## src/rtl/sync_8b10b_pkg.sv

```systemverilog
// Shared types and helpers for the 8b/10b receive link synchroniser.
package sync_8b10b_pkg;

  // Decoded K28.5 comma byte.
  localparam logic [7:0] K28_5 = 8'hBC;

  typedef enum logic [1:0] {
    StLoss   = 2'd0,
    StAcq    = 2'd1,
    StSynced = 2'd2
  } link_state_e;

  // A comma is a clean, valid K word carrying the comma byte; a violated comma is not a comma.
  function automatic logic is_comma(input logic       dv,
                                    input logic       k,
                                    input logic [7:0] d,
                                    input logic       viol,
                                    input logic [7:0] comma);
    return dv & k & (d == comma) & ~viol;
  endfunction

endpackage

```

## src/rtl/sat_counter.sv

```systemverilog
// Saturating up-counter with synchronous clear; holds at all-ones.
module sat_counter #(
  parameter int unsigned WIDTH = 16
) (
  input  logic             i_clk,
  input  logic             i_clr,
  input  logic             i_inc,
  output logic [WIDTH-1:0] o_count
);

  logic [WIDTH-1:0] r_count;

  // Clear has priority; increment stops at the all-ones ceiling.
  always_ff @(posedge i_clk) begin
    if (i_clr) begin
      r_count <= '0;
    end else if (i_inc && (r_count != '1)) begin
      r_count <= r_count + 1'b1;
    end
  end

  assign o_count = r_count;

endmodule

```

## src/rtl/link_sync_8b10b.sv

```systemverilog
// Comma-based link acquire/lose controller sitting after the 8b/10b decoder.
// Requests bit-slips while unsynchronised and forwards decoded words only while in sync.
module link_sync_8b10b
  import sync_8b10b_pkg::*;
#(
  parameter int unsigned ACQ_COMMAS   = 3,
  parameter int unsigned LOSS_VIOLS   = 4,
  parameter int unsigned GOOD_RUN     = 4,
  parameter int unsigned SLIP_TIMEOUT = 64,
  parameter logic [7:0]  COMMA        = K28_5
) (
  input  logic        CLK,
  input  logic        RST,
  input  logic        DVI,
  input  logic        KI,
  input  logic [7:0]  DI,
  input  logic        VIOLI,
  output logic        SLIP,
  output logic        SYNC,
  output logic        DVO,
  output logic        K,
  output logic [7:0]  DO,
  output logic        VIOL,
  output logic [15:0] ERR_CNT
);

  localparam int unsigned CW = $clog2(ACQ_COMMAS + 1);
  localparam int unsigned TW = $clog2(SLIP_TIMEOUT + 1);
  localparam int unsigned BW = $clog2(LOSS_VIOLS + 1);
  localparam int unsigned GW = $clog2(GOOD_RUN + 1);

  // Terminal values: the event fires when the counter is one short and another word arrives.
  localparam logic [CW-1:0] ACQ_LAST  = CW'(ACQ_COMMAS - 1);
  localparam logic [TW-1:0] TMO_LAST  = TW'(SLIP_TIMEOUT - 1);
  localparam logic [BW-1:0] BAD_LAST  = BW'(LOSS_VIOLS - 1);
  localparam logic [GW-1:0] GOOD_LAST = GW'(GOOD_RUN - 1);

  link_state_e   r_state, w_state_d;
  logic [CW-1:0] r_comma_cnt, w_comma_d;
  logic [TW-1:0] r_tmo_cnt, w_tmo_d;
  logic [BW-1:0] r_bad_cnt, w_bad_d;
  logic [GW-1:0] r_good_cnt, w_good_d;
  logic          r_slip, w_slip_d;
  logic          r_dvo;
  logic          r_k;
  logic [7:0]    r_do;
  logic          r_viol;
  logic          w_comma;
  logic          w_err_inc;

  assign w_comma = is_comma(DVI, KI, DI, VIOLI, COMMA);

  // Next-state and counter update; nothing moves on DVI=0 cycles except the SLIP pulse ending.
  always_comb begin
    w_state_d = r_state;
    w_comma_d = r_comma_cnt;
    w_tmo_d   = r_tmo_cnt;
    w_bad_d   = r_bad_cnt;
    w_good_d  = r_good_cnt;
    w_slip_d  = 1'b0;
    w_err_inc = 1'b0;

    if (DVI) begin
      case (r_state)
        StLoss: begin
          if (w_comma) begin
            w_tmo_d = '0;
            if (ACQ_COMMAS <= 1) begin
              w_state_d = StSynced;
              w_comma_d = '0;
              w_bad_d   = '0;
              w_good_d  = '0;
            end else begin
              w_state_d = StAcq;
              w_comma_d = CW'(1);
            end
          end else if (r_tmo_cnt == TMO_LAST) begin
            w_slip_d = 1'b1;
            w_tmo_d  = '0;
          end else begin
            w_tmo_d = r_tmo_cnt + 1'b1;
          end
        end

        StAcq: begin
          if (VIOLI) begin
            w_state_d = StLoss;
            w_comma_d = '0;
            w_tmo_d   = '0;
            w_bad_d   = '0;
            w_good_d  = '0;
          end else if (w_comma) begin
            if (r_comma_cnt == ACQ_LAST) begin
              w_state_d = StSynced;
              w_comma_d = '0;
              w_bad_d   = '0;
              w_good_d  = '0;
            end else begin
              w_comma_d = r_comma_cnt + 1'b1;
            end
          end
        end

        StSynced: begin
          if (VIOLI) begin
            w_err_inc = 1'b1;
            w_good_d  = '0;
            if (r_bad_cnt == BAD_LAST) begin
              w_state_d = StLoss;
              w_comma_d = '0;
              w_tmo_d   = '0;
              w_bad_d   = '0;
            end else begin
              w_bad_d = r_bad_cnt + 1'b1;
            end
          end else if (r_good_cnt == GOOD_LAST) begin
            // A full clean run forgives one violation.
            w_good_d = '0;
            if (r_bad_cnt != '0) begin
              w_bad_d = r_bad_cnt - 1'b1;
            end
          end else begin
            w_good_d = r_good_cnt + 1'b1;
          end
        end

        default: begin
          w_state_d = StLoss;
        end
      endcase
    end
  end

  // State and counter registers.
  always_ff @(posedge CLK) begin
    if (RST) begin
      r_state     <= StLoss;
      r_comma_cnt <= '0;
      r_tmo_cnt   <= '0;
      r_bad_cnt   <= '0;
      r_good_cnt  <= '0;
      r_slip      <= 1'b0;
    end else begin
      r_state     <= w_state_d;
      r_comma_cnt <= w_comma_d;
      r_tmo_cnt   <= w_tmo_d;
      r_bad_cnt   <= w_bad_d;
      r_good_cnt  <= w_good_d;
      r_slip      <= w_slip_d;
    end
  end

  // Forwarding registers; valid only for words seen while already in sync.
  always_ff @(posedge CLK) begin
    if (RST) begin
      r_dvo  <= 1'b0;
      r_k    <= 1'b0;
      r_do   <= 8'h00;
      r_viol <= 1'b0;
    end else begin
      r_dvo <= DVI & (r_state == StSynced);
      if (DVI) begin
        r_k    <= KI;
        r_do   <= DI;
        r_viol <= VIOLI;
      end
    end
  end

  sat_counter #(
    .WIDTH (16)
  ) u_err_cnt (
    .i_clk   (CLK),
    .i_clr   (RST),
    .i_inc   (w_err_inc),
    .o_count (ERR_CNT)
  );

  assign SLIP = r_slip;
  assign SYNC = (r_state == StSynced);
  assign DVO  = r_dvo;
  assign K    = r_k;
  assign DO   = r_do;
  assign VIOL = r_viol;

endmodule

```

## config.mk

```make
export PLATFORM = ihp-sg13g2
export DESIGN_NAME = link_sync_8b10b
export DESIGN_NICKNAME = d
export VERILOG_FILES = /design/src/rtl/sync_8b10b_pkg.sv /design/src/rtl/sat_counter.sv /design/src/rtl/link_sync_8b10b.sv
export SDC_FILE = /design/constraint.sdc
export NUM_CORES = 1
export LEC_CHECK = 0
export CAP_MARGIN = 20
export CORE_ASPECT_RATIO = 1.5
export CORE_UTILIZATION = 55
export DETAILED_ROUTE_END_ITERATION = 10
export DONT_BUFFER_PORTS = 1
export PLACE_DENSITY = 0.74
export SYNTH_ARGS = -nofsm -noshare
export SYNTH_HDL_FRONTEND = slang
export SYNTH_HIERARCHICAL = 1
export SYNTH_SLANG_ARGS = --single-unit
```

## constraint.sdc

```tcl
create_clock -name CLK -period 1.6 [get_ports CLK]
set_input_delay 0.32 -clock CLK [delete_from_list [all_inputs] [get_ports CLK]]
set_output_delay 0.32 -clock CLK [all_outputs]
set_load 0.05 [all_outputs]
```

Word-level counts from Yosys, hierarchy flattened
Cells that the tools add are included.

word-level totals
  output and inout bits = 29
  register bits after elaboration = 45
  input port bits = 13

cells by class
  multiplexer cells = 32
  equal/unequal tests = 16
  reductions and logical operators = 11
  add/sub/neg operators = 6
  bitwise gates (word level) = 7

operators by type and width
  cell                                                             count
  7-bit 2-to-1 mux                                                 5
  3-bit 2-to-1 mux                                                 9
  7-bit case mux with 3 select lines                               1
  2-bit 2-to-1 mux                                                 9
  6-bit AND reduction                                              3
  16-bit by 1-bit adder with 16-bit output, second input constant  1
  16-bit != test, second input constant                            1
  2-bit case mux with 3 select lines                               2
  3-bit case mux with 2 select lines                               2
  8-bit == test, second input constant                             1
  7-bit by 1-bit adder with 7-bit output, second input constant    1
  7-bit by 6-bit == test with 1-bit output, second input constant  1
  3-bit by 1-bit adder with 3-bit output, second input constant    2
  3-bit by 2-bit == test with 1-bit output, second input constant  2
  2-bit != test, second input constant                             3
  3-bit by 2-bit != test with 1-bit output, second input constant  2
  3-bit != test, second input constant                             2
  3-bit nonzero test                                               2
  5-bit AND reduction                                              1
  1-bit bitwise AND                                                4
  2-bit == test, second input constant                             2
  1-bit 2-to-1 mux                                                 4
  4-bit AND reduction                                              1
  4-bit OR reduction                                               1
  8 further kinds                                                  10

Longest topological paths before layout
Gate-level depths: netlist of the first run.

  word-level depth = 6
  depth in mapped cells = 8
  gate-level depth less buffers = 8

Cells and area by module
The synthesis of the first run kept the hierarchy.

by module, submodules not included
  module           instances  area an instance (µm²)  cells each
  link_sync_8b10b  1          3017.2                  201
  sat_counter      1          1571.3                  96

Worst setup path after synthesis of the first run
OpenSTA, ideal clock, no wires.

  path type = flip-flop to flip-flop
  start point = register r_state[0]
  end point = register u_err_cnt.r_count[6], in the netlist u_err_cnt/o_count[6]
  buffers on the path = 0
  required time = 1.477 ns
  cell stages (with the launch flop) = 9
  library setup time = 0.123 ns
  period minus slack after synthesis = 1.485 ns
  path slack = 0.115 ns
  data arrival time = 1.362 ns
  cell sequence = dfrbpq_1 > nand2b_1 > inv_1 > nand2_1 > nor2_1 > and4_1 > nand4_1 > a21o_1 > a21oi_1

between the ends
  cells in the longest elaborated chain, start to end = 4

RTL lines
  element                 line                    RTL
  start, declared         link_sync_8b10b.sv:38   link_state_e r_state, w_state_d;
  start signal, assigned  link_sync_8b10b.sv:137  r_state <= StLoss;
  start signal, assigned  link_sync_8b10b.sv:144  r_state <= w_state_d;
  2-bit == test           -
  net SYNC                link_sync_8b10b.sv:19   output logic SYNC,
  1-bit 2-to-1 mux        link_sync_8b10b.sv:64   case (r_state)
  1-bit 2-to-1 mux        link_sync_8b10b.sv:63   if (DVI) begin
  net w_err_inc           link_sync_8b10b.sv:49   logic w_err_inc;
  1-bit logical AND       sat_counter.sv:17       end else if (i_inc && (r_count != '1)) begin
  end signal, assigned    sat_counter.sv:18       r_count <= r_count + 1'b1;
  end, declared           sat_counter.sv:11       logic [WIDTH-1:0] r_count;

The timed path passes the listed nets, and every way through them passes these cells.
A chain may end at the register's enable or synchronous reset.

Final worst setup path of the first run
  start point = register r_state[0]
  end point = register u_err_cnt.r_count[14], in the netlist u_err_cnt/o_count[14]

between the ends
  cells in the longest elaborated chain, start to end = 4

RTL lines
  element            line
  2-bit == test      link_sync_8b10b.sv:64
  1-bit 2-to-1 mux   link_sync_8b10b.sv:64
  1-bit 2-to-1 mux   link_sync_8b10b.sv:63
  net w_err_inc      link_sync_8b10b.sv:49
  1-bit logical AND  sat_counter.sv:17

The timed path passes the listed nets, and every way through them passes these cells.

==> impl_metrics.ini, run 1 <==
[status]
status = complete, no violations

[synthesis]
yosysUniqueCellTypes = 33
netlist_area_sq_um = 4590
synthMuxAreaShare_pct = 1.58
ys_top_cells_by_area = dfrbpq_1 48%, nand2_1 7.3%, a21oi_1 6.9%, o21ai_1 3.6%, nand4_1 3.1%
synth_compound_area_share_pct = 15.2
yosysWarnings = 4
ys.flop_type = dfrbpq_1
syn_inst = 297
synth_xor_xnor_area_share_pct = 0.316
ys_seq_area_share_pct = 48.0
yosys.area.top_type = dfrbpq_1
synth_comb_area_leader = simple AND/OR/NAND/NOR gates
synth_simple_gate_area_share_pct = 29.5
ys_ff_latch = 45
synth_top_area_share_pct = 48.0
syn_area_per_cell_sq_um = 15.4

[critical_path]
crit-reg2reg-capture = u_err_cnt/o_count[14]$_SDFFE_PP0P_
crit_chain = nand2b_1 > inv_1 > nand2_1 > nor2_2 > nand4_1 > nor4_2 > nand2_2 > mux2_1
crit_path_start_kind = flip-flop
crit_required_ps = 1710
critPathArrivalTime_ps = 1550
ff2ff_path_depth = 8
cpMaxStageDelayCell = nor4_2
critical_path.endpoint = u_err_cnt/o_count[14]$_SDFFE_PP0P_
cp_num_buf_inv = 1
worstSetupPathType = flip-flop to flip-flop
startpoint = r_state[0]$_SDFFE_PP0P_
worstReg2RegStart = r_state[0]$_SDFFE_PP0P_
end_kind = flip-flop
max_stage_delay_ps = 260
r2r_setup_slack_ps = 160
crit_family = simple AND/OR/NAND/NOR gates
critPathMaxFanout = 5
path_depth = 8

[detailed_routing]
wire_per_inst_um = 23.4
drt_wl_total_mm = 8.48
vias = 2267
metal3_length_mm = 2.96
routed-wl-metal4_um = 520
wl_metal2_mm = 5.00
final_antenna_net_count = 0
firstDrtPassIters = 4
drt_first_iter_violations = 258
drc = 0
vias_per_cell = 6.25

[sta]
slew_violations = 0
setup_violations = 0
tightestPinTransition_ps = 329
fin_skew_ps = 3.74
min_period_ps = 1440
max_freq_mhz = 696
setup_tns_ps = 0
drv_fanout = 0
setup_slack_ps = 164
slew_headroom_pct = 86.9
hold_viol = 0
period_share_pct = 89.8
rsz0062_at_grt = no

[layout]
drive_gt1_share_pct = 4.96
diodes = 0
fillerInstances = 431
fin_area_sq_um = 5110
fin_util_pct = 63.0
final_cell_mix = 45 x dfrbpq_1, 45 x tiehi, 45 x nand2_1
fin_nets = 375
synthToLayoutAreaGrowth_pct = 11.3

[worst_hold_path]
min_path_type = input pin to flip-flop

[clocking]
cts_tree = done
clkTransAtPathRegs_ps = 50
cts-hold-fix-buffers = 0
clock_path_buffers = 2
htree_levels = 3
cts_setup_buffers = 0
worstSkewPairLatency_ps = 230
post_cts_resized = 0
cts_sinks = 45
cts_root_buf = buf_4
cts_buffers = 9

[die]
die-area_sq_um = 16100
ios = 42
fp.dieH_um = 147
initial_utilization_pct = 56.6
n_tap_cell = 0
rows = 29
die_w_um = 110
core_sq_um = 8100

[grt]
grt_pass1_wl_mm = 14.0
grt_usage_pct = 7.83
grt_max_degree = 40
antenna_found_initial = 0
gr-total-overflow = 0
grt_pass1_vias = 2190

[place]
pre_cts_ws_ps = 125
dp_hpwl_mm = 6.46
gp_congestion = 0.474
placed_area_sq_um = 4950
port_buffers = 0

[pwr]
leakagePower_uw = 0.202
ir_worst_vdd_v = 0.00377
p_per_area_nw_per_um2 = 409

[job]
drv_cap = 0
[synth_stat cells (all sizes together) (9+ instances only)]
cell / number
nand2: 47
dfrbpq: 45
a21oi: 35
o21ai: 18
inv: 17
nand3: 15
nor2: 15
buf: 13
nand4: 13
nor2b: 10
and2: 9
[cells by family (layout without fill, tap and decap cells)]
| logic type | after synthesis | in the layout |
|---|---|---|
| mux | 4 | 4 |
| flops | 45 | 45 |
| compound gates | 70 | 70 |
| other cells | 2 | 45 |
| xor+xnor | 1 | 1 |
| buf+inv | 30 | 53 |
| simple gates | 145 | 145 |
[cell type report]
cell class              count  area (sq um)  share of cell area (%)
tie cells                  45           327                    6.40
clock buffers               9           131                    2.56
clock inverters             3          16.3                   0.320
repair buffers             24           174                    3.41
flip-flops and latches     45          2200                    43.2
inverters                  17           105                    2.06
multi-input cells         220          2150                    42.1
[through the flow]
stage / hold slack, ps / std cells / total power, uW
after detailed placement: 254 / 351 / 1640
after CTS: 145 / 363 / 2100
after global routing: 123 / 363 / 2150
after global placement: 253 / 351 / 1640
final: 148 / 363 / 2090
after floorplan: 239 / 340 / 1640
[worst min path at each step]
stage,from,to,depth (start not counted)
after floorplan,r_tmo_cnt[6]$_SDFFE_PP0P_,SLIP$_SDFF_PP0_,1
after global placement,r_tmo_cnt[6]$_SDFFE_PP0P_,SLIP$_SDFF_PP0_,1
after detailed placement,r_tmo_cnt[6]$_SDFFE_PP0P_,SLIP$_SDFF_PP0_,1
after CTS,RST,DO[2]$_SDFFE_PP0P_,1
after global routing,RST,DO[2]$_SDFFE_PP0P_,1
final,RST,DO[2]$_SDFFE_PP0P_,1
[routing by layer]
layer   global-route usage, %  vias to the layer above  part of all wire, %
Metal5                      0                        -                    0
Metal2                   23.5                     1000                   59
Metal4                  0.151                        0                  6.1
Metal1                      -                     1173                    -
Metal3                   9.65                       94                   35
[worst reg2reg max path: cells and delay by family, from the launching register on]
family                 cells  stage delay (ps)
buffers and inverters      1               60
DFF                        1              200
muxes                      1              140
and+or+nand+nor            6              920
[sequential cells by signal, indices dropped and copies added, names as in the netlist]
name               cells
u_err_cnt/o_count     16
DO                     8
r_tmo_cnt              7
r_bad_cnt              3
r_good_cnt             3
r_comma_cnt            2
r_state                2
DVO                    1
K                      1
SLIP                   1
VIOL                   1
[report_power, final]
| group | switching [uW] | total, uW | internal [uW] |
|---|---|---|---|
| Combinational | 35.8 | 52.0 | 16.1 |
| Sequential | 31.7 | 1570 | 1540 |
| Clock | 253 | 466 | 212 |
No activity file was read; power rests on OpenSTA's default activity.
==> run 2, diff against run 1 <==
--- a/config.mk
+++ b/config.mk
@@ -5,6 +5,7 @@
 export SDC_FILE = /design/constraint.sdc
 export NUM_CORES = 1
 export LEC_CHECK = 0
+export ABC_AREA = 1
 export CAP_MARGIN = 20
 export CORE_ASPECT_RATIO = 1.5
 export CORE_UTILIZATION = 55
==> run 2 against run 1 <==
Compared with the run above: worst setup slack worse by 85 ps; maximum frequency is 5.6% lower; die area is 1.1% lower; clock power is 2% lower; global-route usage is 0.72 points lower; critical path depth is 3 higher; non-clock buffer count is 9 higher; count of clock-buffer cells in the layout stayed put; combinational power grew to 3.0 times the previous value; wire length is 12% lower; via count is 6.2% lower; clock skew hardly changed; largest cell class unchanged; largest power group unchanged.
==> impl_metrics.ini, run 2 <==
[critical_path]
end_kind = flip-flop
critPathMaxFanout = 4
worstSetupPathType = flip-flop to flip-flop
ff2ff_path_depth = 11
crit_required_ps = 1710
crit_path_start_kind = flip-flop
critPathArrivalTime_ps = 1630

[layout]
regArea_sq_um = 2210
fin_nets = 408
layout_commonest_cell = nand2_1
instances_no_fill = 396
fin_area_sq_um = 5160
diodes = 0
fillerInstances = 443
synthToLayoutAreaGrowth_pct = 14.1
largest_reg_flops = 16
drive_gt1_share_pct = 12.1
multiInputGateArea_sq_um = 1940
final_cell_mix = 48 x nand2_1, 45 x tiehi, 45 x inv_1

[pwr]
finalPower_uw = 2230
ir_worst_vdd_v = 0.00415
leakagePower_uw = 0.196
p_per_area_nw_per_um2 = 432

[clocking]
cts_root_buf = buf_4
cts_sinks = 45
cts-hold-fix-buffers = 0
cts_buffers = 9
htree_levels = 3
clock_path_buffers = 2
cts_tree = done
worstSkewPairLatency_ps = 230
clkTransAtPathRegs_ps = 40

[detailed_routing]
drt_first_iter_violations = 125
vias = 2127
final_antenna_net_count = 0
drc = 0
drt_wl_total_mm = 7.49
vias_per_cell = 5.37
wire_per_inst_um = 18.9
firstDrtPassIters = 4

[synthesis]
netlist_area_sq_um = 4520
syn_area_per_cell_sq_um = 14.3
ys_seq_area_share_pct = 48.8
ys.flop_type = dfrbpq_1
syn_inst = 315
synth_common_cells = 52 x nand2_1, 45 x dfrbpq_1, 44 x inv_1, 36 x a21oi_1, 35 x nor2_1
yosys.area.top_type = dfrbpq_1
yosysWarnings = 4
synth_most_common_cell = nand2_1
synth_top_area_share_pct = 48.8
yosysUniqueCellTypes = 26
ys_ff_latch = 45
ys_top_cells_by_area = dfrbpq_1 49%, nand2_1 8.4%, a21oi_1 7.2%, nor2_1 5.6%, inv_1 5.3%

[die]
core_sq_um = 8050
initial_utilization_pct = 56.1
n_tap_cell = 0
fp.dieH_um = 146
die-area_sq_um = 15900
rows = 29
die_w_um = 109
ios = 42

[worst_hold_path]
worstHoldPathCells = 1
min_path_type = input pin to flip-flop

[grt]
grt_max_degree = 21
grt_usage_pct = 7.11
grt_pass1_vias = 2077
gr-total-overflow = 0
antenna_found_initial = 0
grt_pass1_wl_mm = 12.7

[sta]
slew_headroom_pct = 88.6
setup_violations = 0
period_share_pct = 95.1
slew_violations = 0
max_freq_mhz = 657
rsz0062_at_grt = yes
hold_viol = 0
drv_fanout = 0
min_period_ps = 1520
fin_skew_ps = 3.34
tightestPinTransition_ps = 286

[place]
port_buffers = 0
dp_hpwl_mm = 5.92
place_inst = 379
gp_congestion = 0.475
placed_area_sq_um = 4900

[job]
drv_cap = 0

[status]
status = complete, no violations
-- run 2: worst max-delay path: stages (launching register included) --
cell	delay (ps)
dfrbpq_2	190
nand2_2	60
nor3_2	100
nand4_1	190
nor3_2	120
nand3_1	130
nor3_2	100
nand3_1	190
nand2_2	100
buf_2	110
nand2_1	50
a21oi_1	70
-- run 2: area by class of cell --
class                           count  share of cell area [%]
Sequential cell                    45                    42.8
Clock buffer                        9                    2.53
Inverter                           48                    5.28
Tie cell                           45                    6.33
Timing Repair Buffer               33                    5.14
Clock inverter                      3                   0.317
Multi-Input combinational cell    213                    37.6
-- run 2: power by group --
part	switching, uW	internal, uW	total (uW)
logic	106	50.0	156
clock network	244	212	457
registers	46.8	1570	1620
total	397	1830	2230
-- run 2: worst paths after layout --
| kind | slack, ps | from | to |
|---|---|---|---|
| max | 80 | u_err_cnt/o_count[1]$_SDFFE_PP0P_ | u_err_cnt/o_count[11]$_SDFFE_PP0P_ |
| max reg2reg | 80 | u_err_cnt/o_count[1]$_SDFFE_PP0P_ | u_err_cnt/o_count[11]$_SDFFE_PP0P_ |
| min reg2reg | 280 | r_tmo_cnt[6]$_SDFFE_PP0P_ | r_tmo_cnt[6]$_SDFFE_PP0P_ |
| min | 140 | RST | u_err_cnt/o_count[5]$_SDFFE_PP0P_ |
-- run 2: kinds of logic (layout without fill, tap and decap cells) --
group,after synthesis,in the layout,synth area share (%)
DFF,45,45,48.8
AOI/OAI and AO/OA,51,51,10.6
xor gates and xnor gates,6,6,1.93
and+or+nand+nor,156,156,29.6
buffers and inverters,55,93,8.83
other,2,45,0.321
-- run 2: metrics by stage --
stage	setup TNS, ps	worst slack, ps	utilization, %	hold WS [ps]
after global routing	-541	-62.6	64.1	116
after CTS	0	1.37	62.7	132
final	0	78.7	64.1	140
after detailed placement	0	22.3	60.9	268
after global placement	0	124	60.9	267
after floorplan	0	19.5	-	254
-- run 2: timing repair --
| item | 4_1_cts | 5_1_grt |
|---|---|---|
| gates resized for setup | 0 | 16 |
| setup buffers | 0 | 5 |
| setup endpoints to repair | 0 | 16 |
-- run 2: routing by layer --
metal,vias to the layer above,global-route usage (%),wire [um]
Metal3,46,8.82,2690
Metal2,918,21.4,4630
Metal1,1163,-,-
Metal5,-,0,0
Metal4,0,0,171
==> run 3, diff against run 2 <==
--- a/config.mk
+++ b/config.mk
@@ -9,6 +9,7 @@
 export CAP_MARGIN = 20
 export CORE_ASPECT_RATIO = 1.5
 export CORE_UTILIZATION = 55
+export CTS_BUF_LIST = sg13g2_buf_8
 export DETAILED_ROUTE_END_ITERATION = 10
 export DONT_BUFFER_PORTS = 1
 export PLACE_DENSITY = 0.74
==> run 3 against run 2 <==
Compared with the run above: the flow now finishes with violations (negative setup slack); critical path depth is the same; clock power grew 52%; non-clock buffer count grew 4; first-iteration DRC count shrank 1.6%; register-to-register slack lost 110 ps; die area is the same; hold slack gained 57 ps; cell count grew 1.0%; worst setup slack lost 110 ps; wire length grew 1.2%; sequential share of layout area shrank 1.1 points; critical path type unchanged; largest power group unchanged.
==> impl_metrics.ini, run 3 (synthesized netlist as in run 2, its figures left out) <==
[grt]
grt_pass1_wl_mm = 12.7
grt_max_degree = 21
gr-total-overflow = 0
grt_pass1_vias = 2083
antenna_found_initial = 0
grt_usage_pct = 7.14

[layout]
final_cell_mix = 46 x inv_1, 45 x tiehi, 45 x nand2_1
fin_area_sq_um = 5290
diodes = 0
layout_commonest_cell = inv_1
instances_no_fill = 400
drive_gt1_share_pct = 13.3
largest_reg_flops = 16
fillerInstances = 429
synthToLayoutAreaGrowth_pct = 17.1
fin_nets = 412

[clocking]
cts_tree = done
htree_levels = 3
clkTransAtPathRegs_ps = 30
cts_root_buf = buf_8
clock_path_buffers = 2
cts-hold-fix-buffers = 0
cts_sinks = 45
worstSkewPairLatency_ps = 170
cts_buffers = 9

[detailed_routing]
top_layer = Metal4
metal3_length_mm = 2.75
wire_per_inst_um = 19.0
firstDrtPassIters = 4
drt_first_iter_violations = 123
vias = 2143
final_antenna_net_count = 0
routed-wl-metal4_um = 308
vias_per_cell = 5.36
wl_metal2_mm = 4.52
drc = 0
drt_wl_total_mm = 7.58

[place]
dp_hpwl_mm = 5.92
place_inst = 379
gp_congestion = 0.475
port_buffers = 0
pre_cts_ws_ps = 22.3
placed_area_sq_um = 4900

[status]
status = finished, violations left
violations = negative setup slack

[critical_path]
critPathMaxFanout = 4
worstReg2RegStart = u_err_cnt/o_count[0]$_SDFFE_PP0P_
crit_chain = nand2_2 > nor3_2 > nand4_1 > nor3_2 > nand3_1 > nor3_2 > nand3_1 > nand2_2 > buf_2 > nand2_2 > a21oi_2
ff2ff_path_depth = 11
r2r_setup_slack_ps = -40
cpMaxStageDelayCell = nand4_1
crit_path_start_kind = flip-flop
worstSetupPathType = flip-flop to flip-flop
end_kind = flip-flop
crit-reg2reg-capture = u_err_cnt/o_count[12]$_SDFFE_PP0P_
max_stage_delay_ps = 190
crit_required_ps = 1650
critPathArrivalTime_ps = 1690

[die]
die-area_sq_um = 15900
initial_utilization_pct = 56.1
n_tap_cell = 0
rows = 29
ios = 42
fp.dieH_um = 146
core_sq_um = 8050
die_w_um = 109

[job]
drv_cap = 0

[pwr]
p_per_area_nw_per_um2 = 467
ir_worst_vdd_v = 0.00616
leakagePower_uw = 0.192

[sta]
slew_violations = 0
max_freq_mhz = 611
period_share_pct = 102
slew_headroom_pct = 88.5
drv_fanout = 0
rsz0062_at_grt = yes
setup_violations = 9
tightestPinTransition_ps = 289
hold_viol = 0
min_period_ps = 1640
setup_slack_ps = -35.8
fin_skew_ps = 1.88

[worst_hold_path]
holdCritStartpoint = RST
min_to = u_err_cnt/o_count[12]$_SDFFE_PP0P_
worstHoldPathCells = 1
min_path_type = input pin to flip-flop
[run 3: worst max path at each step]
stage	start	to	cells after the start	slack [ps]
after floorplan	u_err_cnt/o_count[0]$_SDFFE_PP0P_	u_err_cnt/o_count[0]$_SDFFE_PP0P_	12	20
after global placement	u_err_cnt/o_count[1]$_SDFFE_PP0P_	u_err_cnt/o_count[14]$_SDFFE_PP0P_	11	120
after detailed placement	u_err_cnt/o_count[1]$_SDFFE_PP0P_	u_err_cnt/o_count[3]$_SDFFE_PP0P_	11	20
after CTS	u_err_cnt/o_count[1]$_SDFFE_PP0P_	u_err_cnt/o_count[3]$_SDFFE_PP0P_	11	7
after global routing	u_err_cnt/o_count[0]$_SDFFE_PP0P_	u_err_cnt/o_count[11]$_SDFFE_PP0P_	11	-140
final	u_err_cnt/o_count[0]$_SDFFE_PP0P_	u_err_cnt/o_count[12]$_SDFFE_PP0P_	11	-40
[run 3: where the power goes]
part / total [uW] / switching, uW / internal (uW)
logic: 157 / 106 / 50.2
clock network: 693 / 274 / 418
registers: 1620 / 46.8 / 1580
[run 3: what timing repair did]
item	4_1_cts	5_1_grt
setup buffers	0	9
hold endpoints to repair	0	0
endpoints found under the setup margin	0	16
resized for setup	0	21
[run 3: routing by layer]
layer | GRT usage, % | vias to the layer above
Metal1 | - | 1169
Metal2 | 21.0 | 918
Metal3 | 9.20 | 56
Metal4 | 0.0608 | 0
Metal5 | 0 | -
[run 3: stage by stage]
stage	hold slack, ps	total power (uW)	util (%)	setup TNS (ps)
after floorplan	254	1760	-	0
after global placement	267	1780	60.9	0
after detailed placement	268	1790	60.9	0
after CTS	191	2500	63.8	0
after global routing	181	2570	65.7	-1790
final	197	2470	65.7	-190
[run 3: cell type report]
| cell class | count | area, sq um | share of cell area [%] |
|---|---|---|---|
| multi-input cells | 213 | 1960 | 37.1 |
| tie cells | 45 | 327 | 6.17 |
| repair buffers | 37 | 296 | 5.59 |
| inverters | 48 | 270 | 5.11 |
| clock inverters | 3 | 16.3 | 0.309 |
| flip-flops and latches | 45 | 2210 | 41.7 |
| clock buffers | 9 | 212 | 4.01 |
[run 3: critical path, delay by kind of cell, from the launching register on]
family          cells  cell delay, ps
simple gates        9            1140
compound gates      1              70
flops               1             180
buf+inv             1             120
